This design was run with modified .lib files in place of the original ASAP7 PDK's. Gate delays, capacitances and power were changed (see the excerpt below), so these are not the results of the original ASAP7. The PDK's .lef, .gds and wire RC files are unchanged.

## src/rtl/pipelined_barrel_shifter.sv

```systemverilog
// Pipelined shifter/rotator: one register level per shift-amount bit, valid/ready on both sides.
// Stage i applies a 2^i shift when its shamt bit is set; a single global enable stalls every stage.
module pipelined_barrel_shifter #(
  parameter  int WIDTH       = 8,
  localparam int SHAMT_WIDTH = $clog2(WIDTH)
) (
  input  logic                   clk,
  input  logic                   rst_n,
  input  logic                   in_valid,
  output logic                   in_ready,
  input  logic [WIDTH-1:0]       in_data,
  input  logic [SHAMT_WIDTH-1:0] in_shamt,
  input  logic [2:0]             in_op,
  output logic                   out_valid,
  input  logic                   out_ready,
  output logic [WIDTH-1:0]       out_data,
  output logic                   out_carry,
  output logic                   out_zero
);

  localparam int LATENCY = SHAMT_WIDTH;

  localparam logic [2:0] OP_SLL = 3'b000;
  localparam logic [2:0] OP_SRL = 3'b001;
  localparam logic [2:0] OP_SRA = 3'b010;
  localparam logic [2:0] OP_ROL = 3'b011;
  localparam logic [2:0] OP_ROR = 3'b100;

  function automatic logic [WIDTH-1:0] shift_stage(
    input logic [WIDTH-1:0] d,
    input logic [2:0]       op,
    input logic             sign,
    input int               s
  );
    logic [2*WIDTH-1:0] t;
    logic [WIDTH-1:0]   r;
    t = '0;
    r = d;
    case (op)
      OP_SLL: r = d << s;
      OP_SRL: r = d >> s;
      OP_SRA: begin
        t = {{WIDTH{sign}}, d} >> s;
        r = t[WIDTH-1:0];
      end
      OP_ROL: begin
        t = {d, d} << s;
        r = t[2*WIDTH-1:WIDTH];
      end
      OP_ROR: begin
        t = {d, d} >> s;
        r = t[WIDTH-1:0];
      end
      default: r = d;
    endcase
    return r;
  endfunction

  logic advance;
  assign advance  = !out_valid || out_ready;
  assign in_ready = advance;

  // The carry only depends on the original operand, so it is resolved once at accept.
  logic [SHAMT_WIDTH-1:0] shamt_m1;
  logic [WIDTH-1:0]       sll_probe;
  logic [WIDTH-1:0]       srl_probe;
  logic                   in_carry;

  assign shamt_m1  = in_shamt - SHAMT_WIDTH'(1);
  assign sll_probe = in_data << shamt_m1;
  assign srl_probe = in_data >> shamt_m1;

  always_comb begin
    in_carry = 1'b0;
    if (in_shamt != '0) begin
      case (in_op)
        OP_SLL:         in_carry = sll_probe[WIDTH-1];
        OP_SRL, OP_SRA: in_carry = srl_probe[0];
        default:        in_carry = 1'b0;
      endcase
    end
  end

  genvar gi;
  generate
    for (gi = 0; gi < LATENCY; gi++) begin : g_stage
      logic                     valid_reg;
      logic                     carry_reg;
      logic [WIDTH-1:0]         data_reg;

      logic                     stage_valid;
      logic                     stage_carry;
      logic                     stage_sign;
      logic [WIDTH-1:0]         stage_data;
      logic [2:0]               stage_op;
      // Each stage only carries the shamt bits not yet consumed; bit 0 is its own.
      logic [SHAMT_WIDTH-gi-1:0] stage_shamt;
      logic [WIDTH-1:0]         shifted;

      if (gi == 0) begin : g_src
        assign stage_valid = in_valid;
        assign stage_carry = in_carry;
        assign stage_sign  = in_data[WIDTH-1];
        assign stage_data  = in_data;
        assign stage_op    = in_op;
        assign stage_shamt = in_shamt;
      end else begin : g_src
        assign stage_valid = g_stage[gi-1].valid_reg;
        assign stage_carry = g_stage[gi-1].carry_reg;
        assign stage_sign  = g_stage[gi-1].g_ctrl.sign_reg;
        assign stage_data  = g_stage[gi-1].data_reg;
        assign stage_op    = g_stage[gi-1].g_ctrl.op_reg;
        assign stage_shamt = g_stage[gi-1].g_ctrl.shamt_reg;
      end

      assign shifted = stage_shamt[0] ? shift_stage(stage_data, stage_op, stage_sign, 1 << gi)
                                      : stage_data;

      always_ff @(posedge clk or negedge rst_n) begin
        if (!rst_n) begin
          valid_reg <= 1'b0;
          carry_reg <= 1'b0;
          data_reg  <= '0;
        end else if (advance) begin
          valid_reg <= stage_valid;
          carry_reg <= stage_carry;
          data_reg  <= shifted;
        end
      end

      if (gi < LATENCY-1) begin : g_ctrl
        logic [2:0]                op_reg;
        logic                      sign_reg;
        logic [SHAMT_WIDTH-gi-2:0] shamt_reg;

        always_ff @(posedge clk or negedge rst_n) begin
          if (!rst_n) begin
            op_reg    <= '0;
            sign_reg  <= 1'b0;
            shamt_reg <= '0;
          end else if (advance) begin
            op_reg    <= stage_op;
            sign_reg  <= stage_sign;
            shamt_reg <= stage_shamt[SHAMT_WIDTH-gi-1:1];
          end
        end
      end
    end
  endgenerate

  assign out_valid = g_stage[LATENCY-1].valid_reg;
  assign out_data  = g_stage[LATENCY-1].data_reg;
  assign out_carry = g_stage[LATENCY-1].carry_reg;
  assign out_zero  = (out_data == '0);

endmodule

```

## config.mk

```make
export PLATFORM = asap7
export DESIGN_NAME = pipelined_barrel_shifter
export DESIGN_NICKNAME = d
export VERILOG_FILES = /design/src/rtl/pipelined_barrel_shifter.sv
export SDC_FILE = /design/constraint.sdc
export NUM_CORES = 1
export LEC_CHECK = 0
export BUFFER_PORTS_ARGS = -buffer_cell BUFx2_ASAP7_75t_R
export CAP_MARGIN = 0
export CORE_MARGIN = 1.5
export CORE_UTILIZATION = 50
export CORNER = TC
export CTS_BUF_LIST = BUFx16f_ASAP7_75t_R
export DETAILED_ROUTE_END_ITERATION = 10
export GPL_TIMING_DRIVEN = 0
export HOLD_SLACK_MARGIN = 12.0
export PLACE_DENSITY_LB_ADDON = 0.08
export SLEW_MARGIN = 20
export SYNTH_ARGS = -nofsm -noshare
export SYNTH_HDL_FRONTEND = slang
export SYNTH_SLANG_ARGS = --single-unit
export TC_NLDM_LIB_FILES = /design/modified/asap7sc7p5t_AO_RVT_TT_nldm_211120.lib /design/modified/asap7sc7p5t_INVBUF_RVT_TT_nldm_220122.lib /design/modified/asap7sc7p5t_OA_RVT_TT_nldm_211120.lib /design/modified/asap7sc7p5t_SIMPLE_RVT_TT_nldm_211120.lib /design/modified/asap7sc7p5t_SEQ_RVT_TT_nldm_220123.lib
```

## constraint.sdc

```tcl
# times in ps, capacitances in fF
create_clock -name clk -period 152 [get_ports clk]
set_input_delay 7.6 -clock clk [delete_from_list [all_inputs] [get_ports clk]]
set_output_delay 7.6 -clock clk [all_outputs]
set_load 0.5 [all_outputs]
```

## asap7_excerpts/config.mk

```make
# Excerpt of asap7/config.mk
# A value set with ?= is a default, which the design's own settings replace.
export DONT_USE_CELLS          = *x1p*_ASAP7* *xp*_ASAP7*
export DONT_USE_CELLS          += SDF* ICG*
export PLACE_DENSITY ?= 0.60
export MIN_ROUTING_LAYER       ?= M2
export MIN_CLK_ROUTING_LAYER   ?= M4
export MAX_ROUTING_LAYER       ?= M7
```

## asap7_excerpts/tech.lef

```lef
# Excerpt of asap7/lef/asap7_tech_1x_201209.lef
LAYER M2
  TYPE ROUTING ;
  DIRECTION HORIZONTAL ;
  WIDTH 0.018 ;
  PITCH 0.045 0.036 ;
END M2
LAYER M3
  TYPE ROUTING ;
  DIRECTION VERTICAL ;
  PITCH 0.036 ;
  WIDTH 0.018 ;
END M3
LAYER M4
  TYPE ROUTING ;
  DIRECTION HORIZONTAL ;
  PITCH 0.048 ;
  WIDTH 0.024 ;
END M4
LAYER M5
  TYPE ROUTING ;
  DIRECTION VERTICAL ;
  PITCH 0.048 ;
  WIDTH 0.024 ;
END M5
LAYER M6
  TYPE ROUTING ;
  DIRECTION HORIZONTAL ;
  PITCH 0.064 ;
  WIDTH 0.032 ;
END M6
LAYER M7
  TYPE ROUTING ;
  DIRECTION VERTICAL ;
  PITCH 0.064 ;
  WIDTH 0.032 ;
  TYPE ROUTING ;
  DIRECTION VERTICAL ;
END M7
# Excerpt of asap7/lef/asap7sc7p5t_28_R_1x_220121a.lef
SITE asap7sc7p5t
  CLASS CORE ;
  SIZE 0.054 BY 0.270 ;
END asap7sc7p5t
```

## asap7_excerpts/setRC.tcl

```tcl
# Excerpt of asap7/setRC.tcl
# Resistance in kohm and capacitance in fF, per um of wire. Final timing uses extracted values instead.
set_layer_rc -layer M2 -resistance 4.62311E-02 -capacitance 1.84542E-01
set_layer_rc -layer M3 -resistance 3.63251E-02 -capacitance 1.53955E-01
set_layer_rc -layer M4 -resistance 2.03083E-02 -capacitance 1.89434E-01
set_layer_rc -layer M5 -resistance 1.93005E-02 -capacitance 1.71593E-01
set_layer_rc -layer M6 -resistance 1.18619E-02 -capacitance 1.76146E-01
set_layer_rc -layer M7 -resistance 1.25311E-02 -capacitance 1.47030E-01
set_wire_rc -signal -resistance 3.23151E-02 -capacitance 1.73323E-01
set_wire_rc -clock -resistance 5.13971E-02 -capacitance 1.44549E-01
```

## asap7_excerpts/modified/cells.lib

```liberty
/* modified .lib (not the original values) */
/* Excerpt of the modified library that the flow read. Cells: for some kinds of gate, the type with
   the most total area after synthesis. Some cells of the worst setup path after synthesis are
   included. Delay tables are given for some arcs of that path, cut to the rows and columns near its
   slews and loads. Where several tables fit an arc's edges, the slowest sets its delay; tables that
   set no delay on this path are left out. The other tables are samples, cut to their first index
   points. All files have the units and conditions of the first. Other cells, attributes and tables
   are omitted. */
/* /design/modified/asap7sc7p5t_AO_RVT_TT_nldm_211120.lib (modified) */
library (asap7sc7p5t_AO_RVT_TT_nldm_211120) {
  delay_model : table_lookup;
  capacitive_load_unit (1,ff);
  leakage_power_unit : "1pW";
  time_unit : "1ps";
  voltage_unit : "1V";
  nom_voltage : 0.7;
  lu_table_template (delay_template_7x7_x1) {
    variable_1 : input_net_transition;
    variable_2 : total_output_net_capacitance;
  }
  cell (AO21x1_ASAP7_75t_R) {
    area : 0.08748;
    leakage_power () {
      value : 209.906;
    }
    pin (Y) {
      direction : output;
      function : "(A1 * A2) + (B)";
      timing () {
        related_pin : "A1";
        timing_sense : positive_unate;
        timing_type : combinational;
        cell_rise (delay_template_7x7_x1) {
          index_1 ("5, 10, 20");
          index_2 ("0.72, 1.44");
          values ( \
            "11.4434, 13.6894", \
            "12.2038, 14.4487", \
            "13.6005, 15.8478" \
          );
        }
      }
    }
    pin (A1) {
      direction : input;
      capacitance : 0.522663;
    }
    pin (A2) {
      direction : input;
      capacitance : 0.535819;
    }
    pin (B) {
      direction : input;
      capacitance : 0.536493;
    }
  }
}
/* /design/modified/asap7sc7p5t_INVBUF_RVT_TT_nldm_220122.lib (modified) */
library (asap7sc7p5t_INVBUF_RVT_TT_nldm_211120) {
  lu_table_template (delay_template_7x7_x1) {
    variable_1 : input_net_transition;
    variable_2 : total_output_net_capacitance;
  }
  cell (BUFx2_ASAP7_75t_R) {
    area : 0.0729;
    leakage_power () {
      value : 222.374;
    }
    pin (Y) {
      direction : output;
      function : "A";
      timing () {
        related_pin : "A";
        timing_sense : positive_unate;
        timing_type : combinational;
        cell_rise (delay_template_7x7_x1) {
          index_1 ("5, 10, 20");
          index_2 ("2.88, 5.76, 11.52");
          values ( \
            "10.8622, 14.067, 20.2025", \
            "11.7783, 15.0419, 21.1409", \
            "13.523, 16.7136, 22.8111" \
          );
        }
      }
    }
    pin (A) {
      direction : input;
      capacitance : 0.598392;
    }
  }
  cell (INVx1_ASAP7_75t_R) {
    area : 0.04374;
    leakage_power () {
      value : 63.4369;
    }
    pin (Y) {
      direction : output;
      function : "!A";
      timing () {
        related_pin : "A";
        timing_sense : negative_unate;
        timing_type : combinational;
        cell_rise (delay_template_7x7_x1) {
          index_1 ("5, 10");
          index_2 ("0.72, 1.44");
          values ( \
            "5.59479, 7.97141", \
            "7.04648, 9.40888" \
          );
        }
      }
    }
    pin (A) {
      direction : input;
      capacitance : 0.545537;
    }
  }
}
/* /design/modified/asap7sc7p5t_OA_RVT_TT_nldm_211120.lib (modified) */
library (asap7sc7p5t_OA_RVT_TT_nldm_211120) {
  lu_table_template (delay_template_7x7_x1) {
    variable_1 : input_net_transition;
    variable_2 : total_output_net_capacitance;
  }
  power_lut_template (power_template_7x7_x1) {
    variable_1 : input_transition_time;
    variable_2 : total_output_net_capacitance;
  }
  cell (OA21x2_ASAP7_75t_R) {
    area : 0.10206;
    leakage_power () {
      value : 225.834;
    }
    pin (Y) {
      direction : output;
      function : "(A1 * B) + (A2 * B)";
      timing () {
        related_pin : "A1";
        timing_sense : positive_unate;
        timing_type : combinational;
        cell_fall (delay_template_7x7_x1) {
          index_1 ("5, 10");
          index_2 ("1.44, 2.88");
          values ( \
            "20.2802, 23.2438", \
            "21.3493, 24.3046" \
          );
        }
      }
      internal_power () {
        related_pin : "B";
        when : "(!A1 * A2)";
        rise_power (power_template_7x7_x1) {
          index_1 ("5, 10, 20");
          index_2 ("1.44, 2.88");
          values ( \
            "0.217973, 0.228506", \
            "0.213326, 0.223542", \
            "0.208074, 0.212804" \
          );
        }
      }
    }
    pin (A1) {
      direction : input;
      capacitance : 0.504762;
    }
    pin (A2) {
      direction : input;
      capacitance : 0.532251;
    }
    pin (B) {
      direction : input;
      capacitance : 0.521115;
    }
  }
  cell (OAI22x1_ASAP7_75t_R) {
    area : 0.1458;
    pin (Y) {
      direction : output;
      function : "(!A1 * !A2) + (!B1 * !B2)";
      timing () {
        related_pin : "B1";
        timing_sense : negative_unate;
        timing_type : combinational;
        when : "(A1 * A2 * !B2)";
        cell_rise (delay_template_7x7_x1) {
          index_1 ("5, 10");
          index_2 ("0.72, 1.44");
          values ( \
            "10.3351, 12.7474", \
            "11.473, 13.8916" \
          );
        }
      }
    }
    pin (A1) {
      direction : input;
      capacitance : 0.973946;
    }
    pin (A2) {
      direction : input;
      capacitance : 1.09946;
    }
    pin (B1) {
      direction : input;
      capacitance : 0.890661;
    }
    pin (B2) {
      direction : input;
      capacitance : 1.02083;
    }
  }
}
/* /design/modified/asap7sc7p5t_SIMPLE_RVT_TT_nldm_211120.lib (modified) */
library (asap7sc7p5t_SIMPLE_RVT_TT_nldm_211120) {
  lu_table_template (delay_template_7x7_x1) {
    variable_1 : input_net_transition;
    variable_2 : total_output_net_capacitance;
  }
  power_lut_template (power_template_7x7_x1) {
    variable_1 : input_transition_time;
    variable_2 : total_output_net_capacitance;
  }
  cell (AND2x2_ASAP7_75t_R) {
    area : 0.08748;
    leakage_power () {
      value : 209.7;
    }
    pin (Y) {
      direction : output;
      function : "(A * B)";
      timing () {
        related_pin : "B";
        timing_sense : positive_unate;
        timing_type : combinational;
        cell_fall (delay_template_7x7_x1) {
          index_1 ("10, 20");
          index_2 ("1.44, 2.88, 5.76");
          values ( \
            "17.1793, 19.7619, 24.1567", \
            "20.2292, 22.795, 27.202" \
          );
        }
      }
      internal_power () {
        related_pin : "B";
        rise_power (power_template_7x7_x1) {
          index_1 ("5, 10");
          index_2 ("1.44, 2.88, 5.76");
          values ( \
            "0.148832, 0.15557, 0.16247", \
            "0.145958, 0.152622, 0.159679" \
          );
        }
      }
    }
    pin (A) {
      direction : input;
      capacitance : 0.550992;
    }
    pin (B) {
      direction : input;
      capacitance : 0.600007;
    }
  }
  cell (MAJx3_ASAP7_75t_R) {
    area : 0.1458;
    leakage_power () {
      value : 564.986;
    }
    pin (Y) {
      direction : output;
      function : "(A * B) + (A * C) + (B * C)";
      timing () {
        related_pin : "A";
        timing_sense : positive_unate;
        timing_type : combinational;
        cell_rise (delay_template_7x7_x1) {
          index_1 ("5, 10, 20");
          index_2 ("1.44, 2.88, 5.76");
          values ( \
            "22.6723, 25.571, 30.3344", \
            "24.0613, 26.9567, 31.7162", \
            "27.1607, 30.0465, 34.7962" \
          );
        }
      }
    }
    pin (A) {
      direction : input;
      capacitance : 0.525376;
    }
    pin (B) {
      direction : input;
      capacitance : 0.993362;
    }
    pin (C) {
      direction : input;
      capacitance : 0.843508;
    }
  }
  cell (NAND2x1_ASAP7_75t_R) {
    area : 0.08748;
    leakage_power () {
      value : 106.746;
    }
    pin (Y) {
      direction : output;
      function : "(!A) + (!B)";
      timing () {
        related_pin : "A";
        timing_sense : negative_unate;
        timing_type : combinational;
        cell_rise (delay_template_7x7_x1) {
          index_1 ("5, 10");
          index_2 ("0.72, 1.44, 2.88");
          values ( \
            "9.33939, 12.0072, 17.2105", \
            "10.8833, 13.6386, 18.8246" \
          );
        }
      }
    }
    pin (A) {
      direction : input;
      capacitance : 1.15851;
    }
    pin (B) {
      direction : input;
      capacitance : 1.15869;
    }
  }
  cell (NOR2x1_ASAP7_75t_R) {
    area : 0.08748;
    leakage_power () {
      value : 150.175;
    }
    pin (Y) {
      direction : output;
      function : "(!A * !B)";
      timing () {
        related_pin : "A";
        timing_sense : negative_unate;
        timing_type : combinational;
        cell_rise (delay_template_7x7_x1) {
          index_1 ("5, 10, 20");
          index_2 ("0.72, 1.44, 2.88");
          values ( \
            "7.78677, 10.1407, 14.778", \
            "9.04829, 11.4208, 16.0822", \
            "11.0512, 13.6912, 18.3776" \
          );
        }
      }
    }
    pin (A) {
      direction : input;
      capacitance : 0.951292;
    }
    pin (B) {
      direction : input;
      capacitance : 0.966321;
    }
  }
  cell (OR2x2_ASAP7_75t_R) {
    area : 0.08748;
    leakage_power () {
      value : 262.826;
    }
    pin (Y) {
      direction : output;
      function : "(A) + (B)";
      timing () {
        related_pin : "A";
        timing_sense : positive_unate;
        timing_type : combinational;
        cell_rise (delay_template_7x7_x1) {
          index_1 ("5, 10, 20");
          index_2 ("1.44, 2.88, 5.76");
          values ( \
            "14.3914, 17.0155, 21.7098", \
            "15.7636, 18.4002, 23.0966", \
            "18.3828, 20.9853, 25.6799" \
          );
        }
      }
    }
    pin (A) {
      direction : input;
      capacitance : 0.618195;
    }
    pin (B) {
      direction : input;
      capacitance : 0.635332;
    }
  }
  cell (TIEHIx1_ASAP7_75t_R) {
    area : 0.04374;
    leakage_power () {
      value : 1.2451;
    }
    pin (H) {
      direction : output;
      function : "1";
    }
  }
  cell (XNOR2x2_ASAP7_75t_R) {
    area : 0.16038;
    pin (Y) {
      direction : output;
      function : "(A * B) + (!A * !B)";
      timing () {
        related_pin : "A";
        timing_sense : negative_unate;
        timing_type : combinational;
        when : "!B";
        cell_fall (delay_template_7x7_x1) {
          index_1 ("10, 20, 40");
          index_2 ("1.44, 2.88, 5.76");
          values ( \
            "19.4882, 21.4853, 24.7425", \
            "21.1966, 23.1852, 26.4455", \
            "23.7602, 25.7514, 29.016" \
          );
        }
      }
    }
    pin (A) {
      direction : input;
      capacitance : 1.14773;
    }
    pin (B) {
      direction : input;
      capacitance : 1.10961;
    }
  }
  cell (XOR2x2_ASAP7_75t_R) {
    area : 0.16038;
    leakage_power () {
      value : 356.55;
    }
    pin (Y) {
      direction : output;
      function : "(A * !B) + (!A * B)";
    }
    pin (A) {
      direction : input;
      capacitance : 1.08659;
    }
    pin (B) {
      direction : input;
      capacitance : 1.147;
    }
  }
}
/* /design/modified/asap7sc7p5t_SEQ_RVT_TT_nldm_220123.lib (modified) */
library (asap7sc7p5t_SEQ_RVT_TT_nldm_220123) {
  lu_table_template (delay_template_7x7) {
    variable_1 : input_net_transition;
    variable_2 : total_output_net_capacitance;
  }
  power_lut_template (passive_power_template_7x1) {
    variable_1 : input_transition_time;
  }
  cell (DFFASRHQNx1_ASAP7_75t_R) {
    area : 0.37908;
    leakage_power () {
      value : 432.832;
    }
    pin (QN) {
      direction : output;
      function : "IQN";
      timing () {
        related_pin : "CLK";
        timing_sense : non_unate;
        timing_type : rising_edge;
        cell_rise (delay_template_7x7) {
          index_1 ("5, 10, 20");
          index_2 ("0.72, 1.44");
          values ( \
            "25.643, 28.2363", \
            "26.5053, 29.0978", \
            "28.1831, 30.7842" \
          );
        }
      }
    }
    pin (CLK) {
      direction : input;
      capacitance : 0.546221;
      internal_power () {
        when : "(!D * !RESETN * !SETN * !QN)";
        rise_power (passive_power_template_7x1) {
          index_1 ("5, 10, 20");
          values ( \
            "0.336438, 0.332776, 0.326627" \
          );
        }
      }
    }
    pin (D) {
      direction : input;
      capacitance : 0.662781;
    }
    pin (RESETN) {
      direction : input;
      capacitance : 0.872952;
    }
    pin (SETN) {
      direction : input;
      capacitance : 1.27375;
    }
    ff (IQN,IQNN) {
      clear : "!SETN";
      clocked_on : "CLK";
      next_state : "!D";
      preset : "!RESETN";
    }
  }
}
```

The following results are with the modified .lib, not the original.
The excerpt's cells in the synthesized netlist

Cells by type:

| cell type                     | number | area (um^2) |
|---|---|---|
| DFFASRHQNx1                   | 41     | 15.542 |
| OA21x2                        | 33     | 3.368 |
| AND2x2                        | 24     | 2.100 |
| AO21x1                        | 20     | 1.750 |
| NOR2x1                        | 20     | 1.750 |
| NAND2x1                       | 15     | 1.312 |
| OAI22x1                       | 9      | 1.312 |
| BUFx2                         | 14     | 1.021 |
| INVx1                         | 23     | 1.006 |
| XOR2x2                        | 3      | 0.481 |
| OR2x2                         | 4      | 0.350 |
| XNOR2x2                       | 2      | 0.321 |
| MAJx3                         | 1      | 0.146 |
| TIEHIx1                       | 1      | 0.044 |
| types not in the excerpt (24) | 81     | 9.900 |
| all cells                     | 291    | 40.401 |

Slew, load and delay along the worst setup path after synthesis

No wires, ideal clock.

Path type: reg-to-reg
Launch clock arrival: 0.0 ps

Arcs:

| cell type   | pins    | transitions | slew at the input (ps) | fanout | load (fF) | cell delay (ps) | arrival at the output (ps) |
|---|---|---|---|---|---|---|---|
| DFFASRHQNx1 | CLK->QN | rise->rise  | 0.0                    | 1      | 0.60      | 24.3            | 24.3 |
| BUFx2       | A->Y    | rise->rise  | 8.9                    | 8      | 6.91      | 16.1            | 40.4 |
| XNOR2x2     | A->Y    | rise->fall  | 18.0                   | 5      | 3.56      | 23.6            | 64.0 |
| AND2x2      | B->Y    | fall->fall  | 10.5                   | 1      | 0.50      | 15.7            | 79.7 |
| OA21x2      | A1->Y   | fall->fall  | 5.9                    | 1      | 0.50      | 18.5            | 98.2 |
| OA21x2      | A1->Y   | fall->fall  | 7.0                    | 1      | 0.89      | 19.6            | 117.8 |
| OAI22x1     | B1->Y   | fall->rise  | 8.1                    | 1      | 0.66      | 10.8            | 128.6 |

Arrival time: 128.6 ps
Data required time: 139.6 ps
Slack: 11.0 ps

The following results are with the modified .lib, not the original.
==> impl_metrics.tcl <==
set metrics [dict create \
    routabilityCongestion 0.521 \
    synthToLayoutAreaGrowth_pct 21.4 \
    status "complete, no violations" \
    tightestPinTransition_ps 117 \
    fp-row-count 32 \
    hold_violations 0 \
    crit_path_end_kind "register" \
    grt_pass1_vias 2733 \
    dp_cells 417 \
    final_max_slew_viol_count 0 \
    clock-sinks 41 \
    worst_path_most_repeated_cell "OA21x2" \
    drtAntennaViolNets 0 \
    ios 30 \
    grt_usage_pct 6.92 \
    grt_max_degree 42 \
    startpoint "g_stage[0].g_ctrl.op_reg[0]$_DFFE_PN0P_" \
    crit_arrival_ps 157 \
    rsz0062_at_grt "no" \
    clock_path_buffers 2 \
    wl_um 806 \
    die_h_um 12.0 \
    critPathKind "register to register" \
    power.density_mw_per_mm2 35500 \
    path_cells "BUFx2, XNOR2x2, AND2x2, OA21x2, OA21x2, OAI22x1" \
    hpwl_um 623 \
    core_um2 77.4 \
    synth_seq_area_share_pct 38.5 \
    ys_top_cells_by_area "DFFASRHQNx1 (38%), OA21x2 (8.3%), AND2x2 (5.2%)" \
    largest_register_ffs 16 \
    fin_crit_sh_pct 97.2 \
    timing.fmax_mhz 6770 \
    remaining_drc_errors 0 \
    finalClockSkew_ps 2.26 \
    vdd_drop_max_uv 9540 \
    io_buffers 22 \
    die_area_um2 144 \
    path_clk_slew_ps 7 \
    r2r-start "g_stage[0].g_ctrl.op_reg[0]$_DFFE_PN0P_" \
    crit_path_top_delay_cell "DFFASRHQNx1" \
    synth_area_um2 40.4 \
    via_per_inst 6.46 \
    grt_pass1_wl_um 1330 \
    numCtsBuffers 5 \
    start_util_pct 52.2 \
    clk_latency_ps 22 \
    overflow 0 \
    synthCells 291 \
    avgSynthCellArea_um2 0.139 \
    yosysTopAreaCellShare_pct 38.5 \
    synth_cell_type_count 38 \
    maxCapViolations 0 \
    r2r_cells 6 \
    hold_class "input pin to register" \
    fin_setup_tns_ps 0 \
    min_period_ps 148 \
    cts_tree "built" \
    fillers 447 \
    synth_largest_area_cell "DFFASRHQNx1" \
    p_total_mw 1.74 \
    setup_viol 0 \
    cp-endpoint "g_stage[1].data_reg[4]$_DFFE_PN0P_" \
    final_layout_size_suffix_gt1_share_pct 41.4 \
    crit_cells 6 \
    power_leakage_nw 49.9 \
    ys_warn_count 1 \
    r2r_end "g_stage[1].data_reg[4]$_DFFE_PN0P_" \
    via_count 2880 \
    path_delay_family "compound AO/OA/AOI/OAI gates" \
    final_cells 446 \
    ctsHtreeMaxLevel 2 \
    crit_fanout 8 \
    crit_buf_inv 1 \
    first_pass_iters 4 \
    detail_route.iter0.violations 59 \
    nNetsFinal 399 \
    r2r_setup_slack_ps 4 \
    cp.required_ps 161 \
    maxSlewHeadroom_pct 63.3 \
    ys_ff_latch 41 \
    root_buffer "BUFx16f" \
    crit_path_max_incr_delay_ps 26 \
    wl_per_cell_um 1.81 \
    antenna_cells 0 \
    fp.dieW_um 12.0 \
    critPathLaunchType "register" \
]
[layout make-up]
| class | instances | area [µm²] | area share [%] |
|---|---|---|---|
| plain buffers | 20 | 1.84 | 3.75 |
| clock buffers | 5 | 1.60 | 3.27 |
| clock inverters | 3 | 0.190 | 0.386 |
| inverters | 27 | 1.28 | 2.62 |
| multi-input cells | 202 | 21.8 | 44.4 |
| flip-flops and latches | 41 | 15.5 | 31.7 |
| well taps | 64 | 1.87 | 3.80 |
| tie cells | 41 | 1.79 | 3.66 |
| repair buffers | 43 | 3.16 | 6.45 |
[cell families (layout without fill, tap and decap cells)]
logic type	count (synthesis)	after routing	share of synthesized area (%)
AOI/OAI and AO/OA	115	115	33.2
and+or+nand+nor	80	80	17.9
buffers and inverters	47	98	7.69
DFF	41	41	38.5
xor gates and xnor gates	5	5	1.98
adders and majority gates	2	2	0.686
other	1	41	0.108
[where the power goes]
| part | total (mW) | internal (mW) | switching, mW | leakage [nW] |
|---|---|---|---|---|
| Clock | 0.396 | 0.255 | 0.141 | 4.39 |
| Sequential | 0.699 | 0.581 | 0.118 | 10.9 |
| Combinational | 0.647 | 0.350 | 0.296 | 34.6 |
| Total | 1.74 | 1.19 | 0.555 | 49.9 |
[what timing repair did]
| action | CTS | global route |
|---|---|---|
| resized for setup | 2 | 0 |
| setup buffers | 0 | 2 |
| setup endpoints to repair | 11 | 5 |
| hold endpoints to repair | 13 | 1 |
| pin swaps | 0 | 1 |
| hold buffers | 18 | 1 |
[cell usage after synthesis, drive strengths merged]
library cell   n
OR4            1
INV           27
AO32           1
OA211          3
OR2            4
XOR2           3
AND2          25
BUF           20
OR3            4
MAJ            2
OA33           1
NOR2          21
NAND2         15
AO21          20
XNOR2          2
OAI21         16
AOI21         10
AOI211         1
DFFASRHQN     41
TIEHI          1
OAI22          9
OA22           2
OA21          33
AO22           4
OA222          5
AND3           6
AND5           1
AND4           3
AO221         10
[worst min path at each step]
stage,start,endpoint,depth (start not counted)
global placement,in_valid,g_stage[0].valid_reg$_DFFE_PN0P_,2
floorplan,rst_n,g_stage[0].carry_reg$_DFFE_PN0P_,0
detailed placement,in_valid,g_stage[0].valid_reg$_DFFE_PN0P_,2
finish,in_shamt[1],g_stage[0].g_ctrl.shamt_reg[0]$_DFFE_PN0P_,3
CTS,in_shamt[1],g_stage[0].g_ctrl.shamt_reg[0]$_DFFE_PN0P_,3
global route,in_shamt[1],g_stage[0].g_ctrl.shamt_reg[0]$_DFFE_PN0P_,3
[cell usage in the layout (no fill, tap or decap), drive strengths merged, types with 2 or more instances in the layout]
cell type | synthesis | routed
BUF | 20 | 68
OR3 | 4 | 4
AND3 | 6 | 6
AO221 | 10 | 10
OAI22 | 9 | 9
AO22 | 4 | 4
OA22 | 2 | 2
INV | 27 | 30
OAI21 | 16 | 16
AND2 | 25 | 25
TIEHI | 1 | 41
NOR2 | 21 | 21
OA211 | 3 | 3
OA222 | 5 | 5
AOI21 | 10 | 10
DFFASRHQN | 41 | 41
OR2 | 4 | 4
MAJ | 2 | 2
NAND2 | 15 | 15
AO21 | 20 | 20
XOR2 | 3 | 3
XNOR2 | 2 | 2
OA21 | 33 | 33
AND4 | 3 | 3
[worst register-to-register path: stages, from the launching register on]
cell and delay, ps:
DFFASRHQNx1 26, BUFx2 17, XNOR2x2 25, AND2x2 17, OA21x2 19, OA21x2 20, OAI22x1 11
[routing by layer]
layer	global-route usage (%)	wire length, µm	vias to the layer above
M2	13.9	294	1601
M6	0	0	0
M1	-	-	1160
M5	1.78	15	0
M7	0	0	-
M3	16.0	446	103
M4	1.54	49	16
[per-stage QoR]
stage	setup WS [ps]	util, %	hold slack [ps]	instance area, µm²
2_1_floorplan	11.0	-	-2.98	42.2
3_3_place_gp	-10.7	58.9	23.4	45.6
3_5_place_dp	-13.2	58.9	23.6	45.6
4_1_cts	1.13	63.0	12.3	48.8
5_1_grt	1.99	63.3	14.3	49.0
6_report	4.24	63.3	13.8	49.0
No activity file was read; power rests on OpenSTA's default activity.
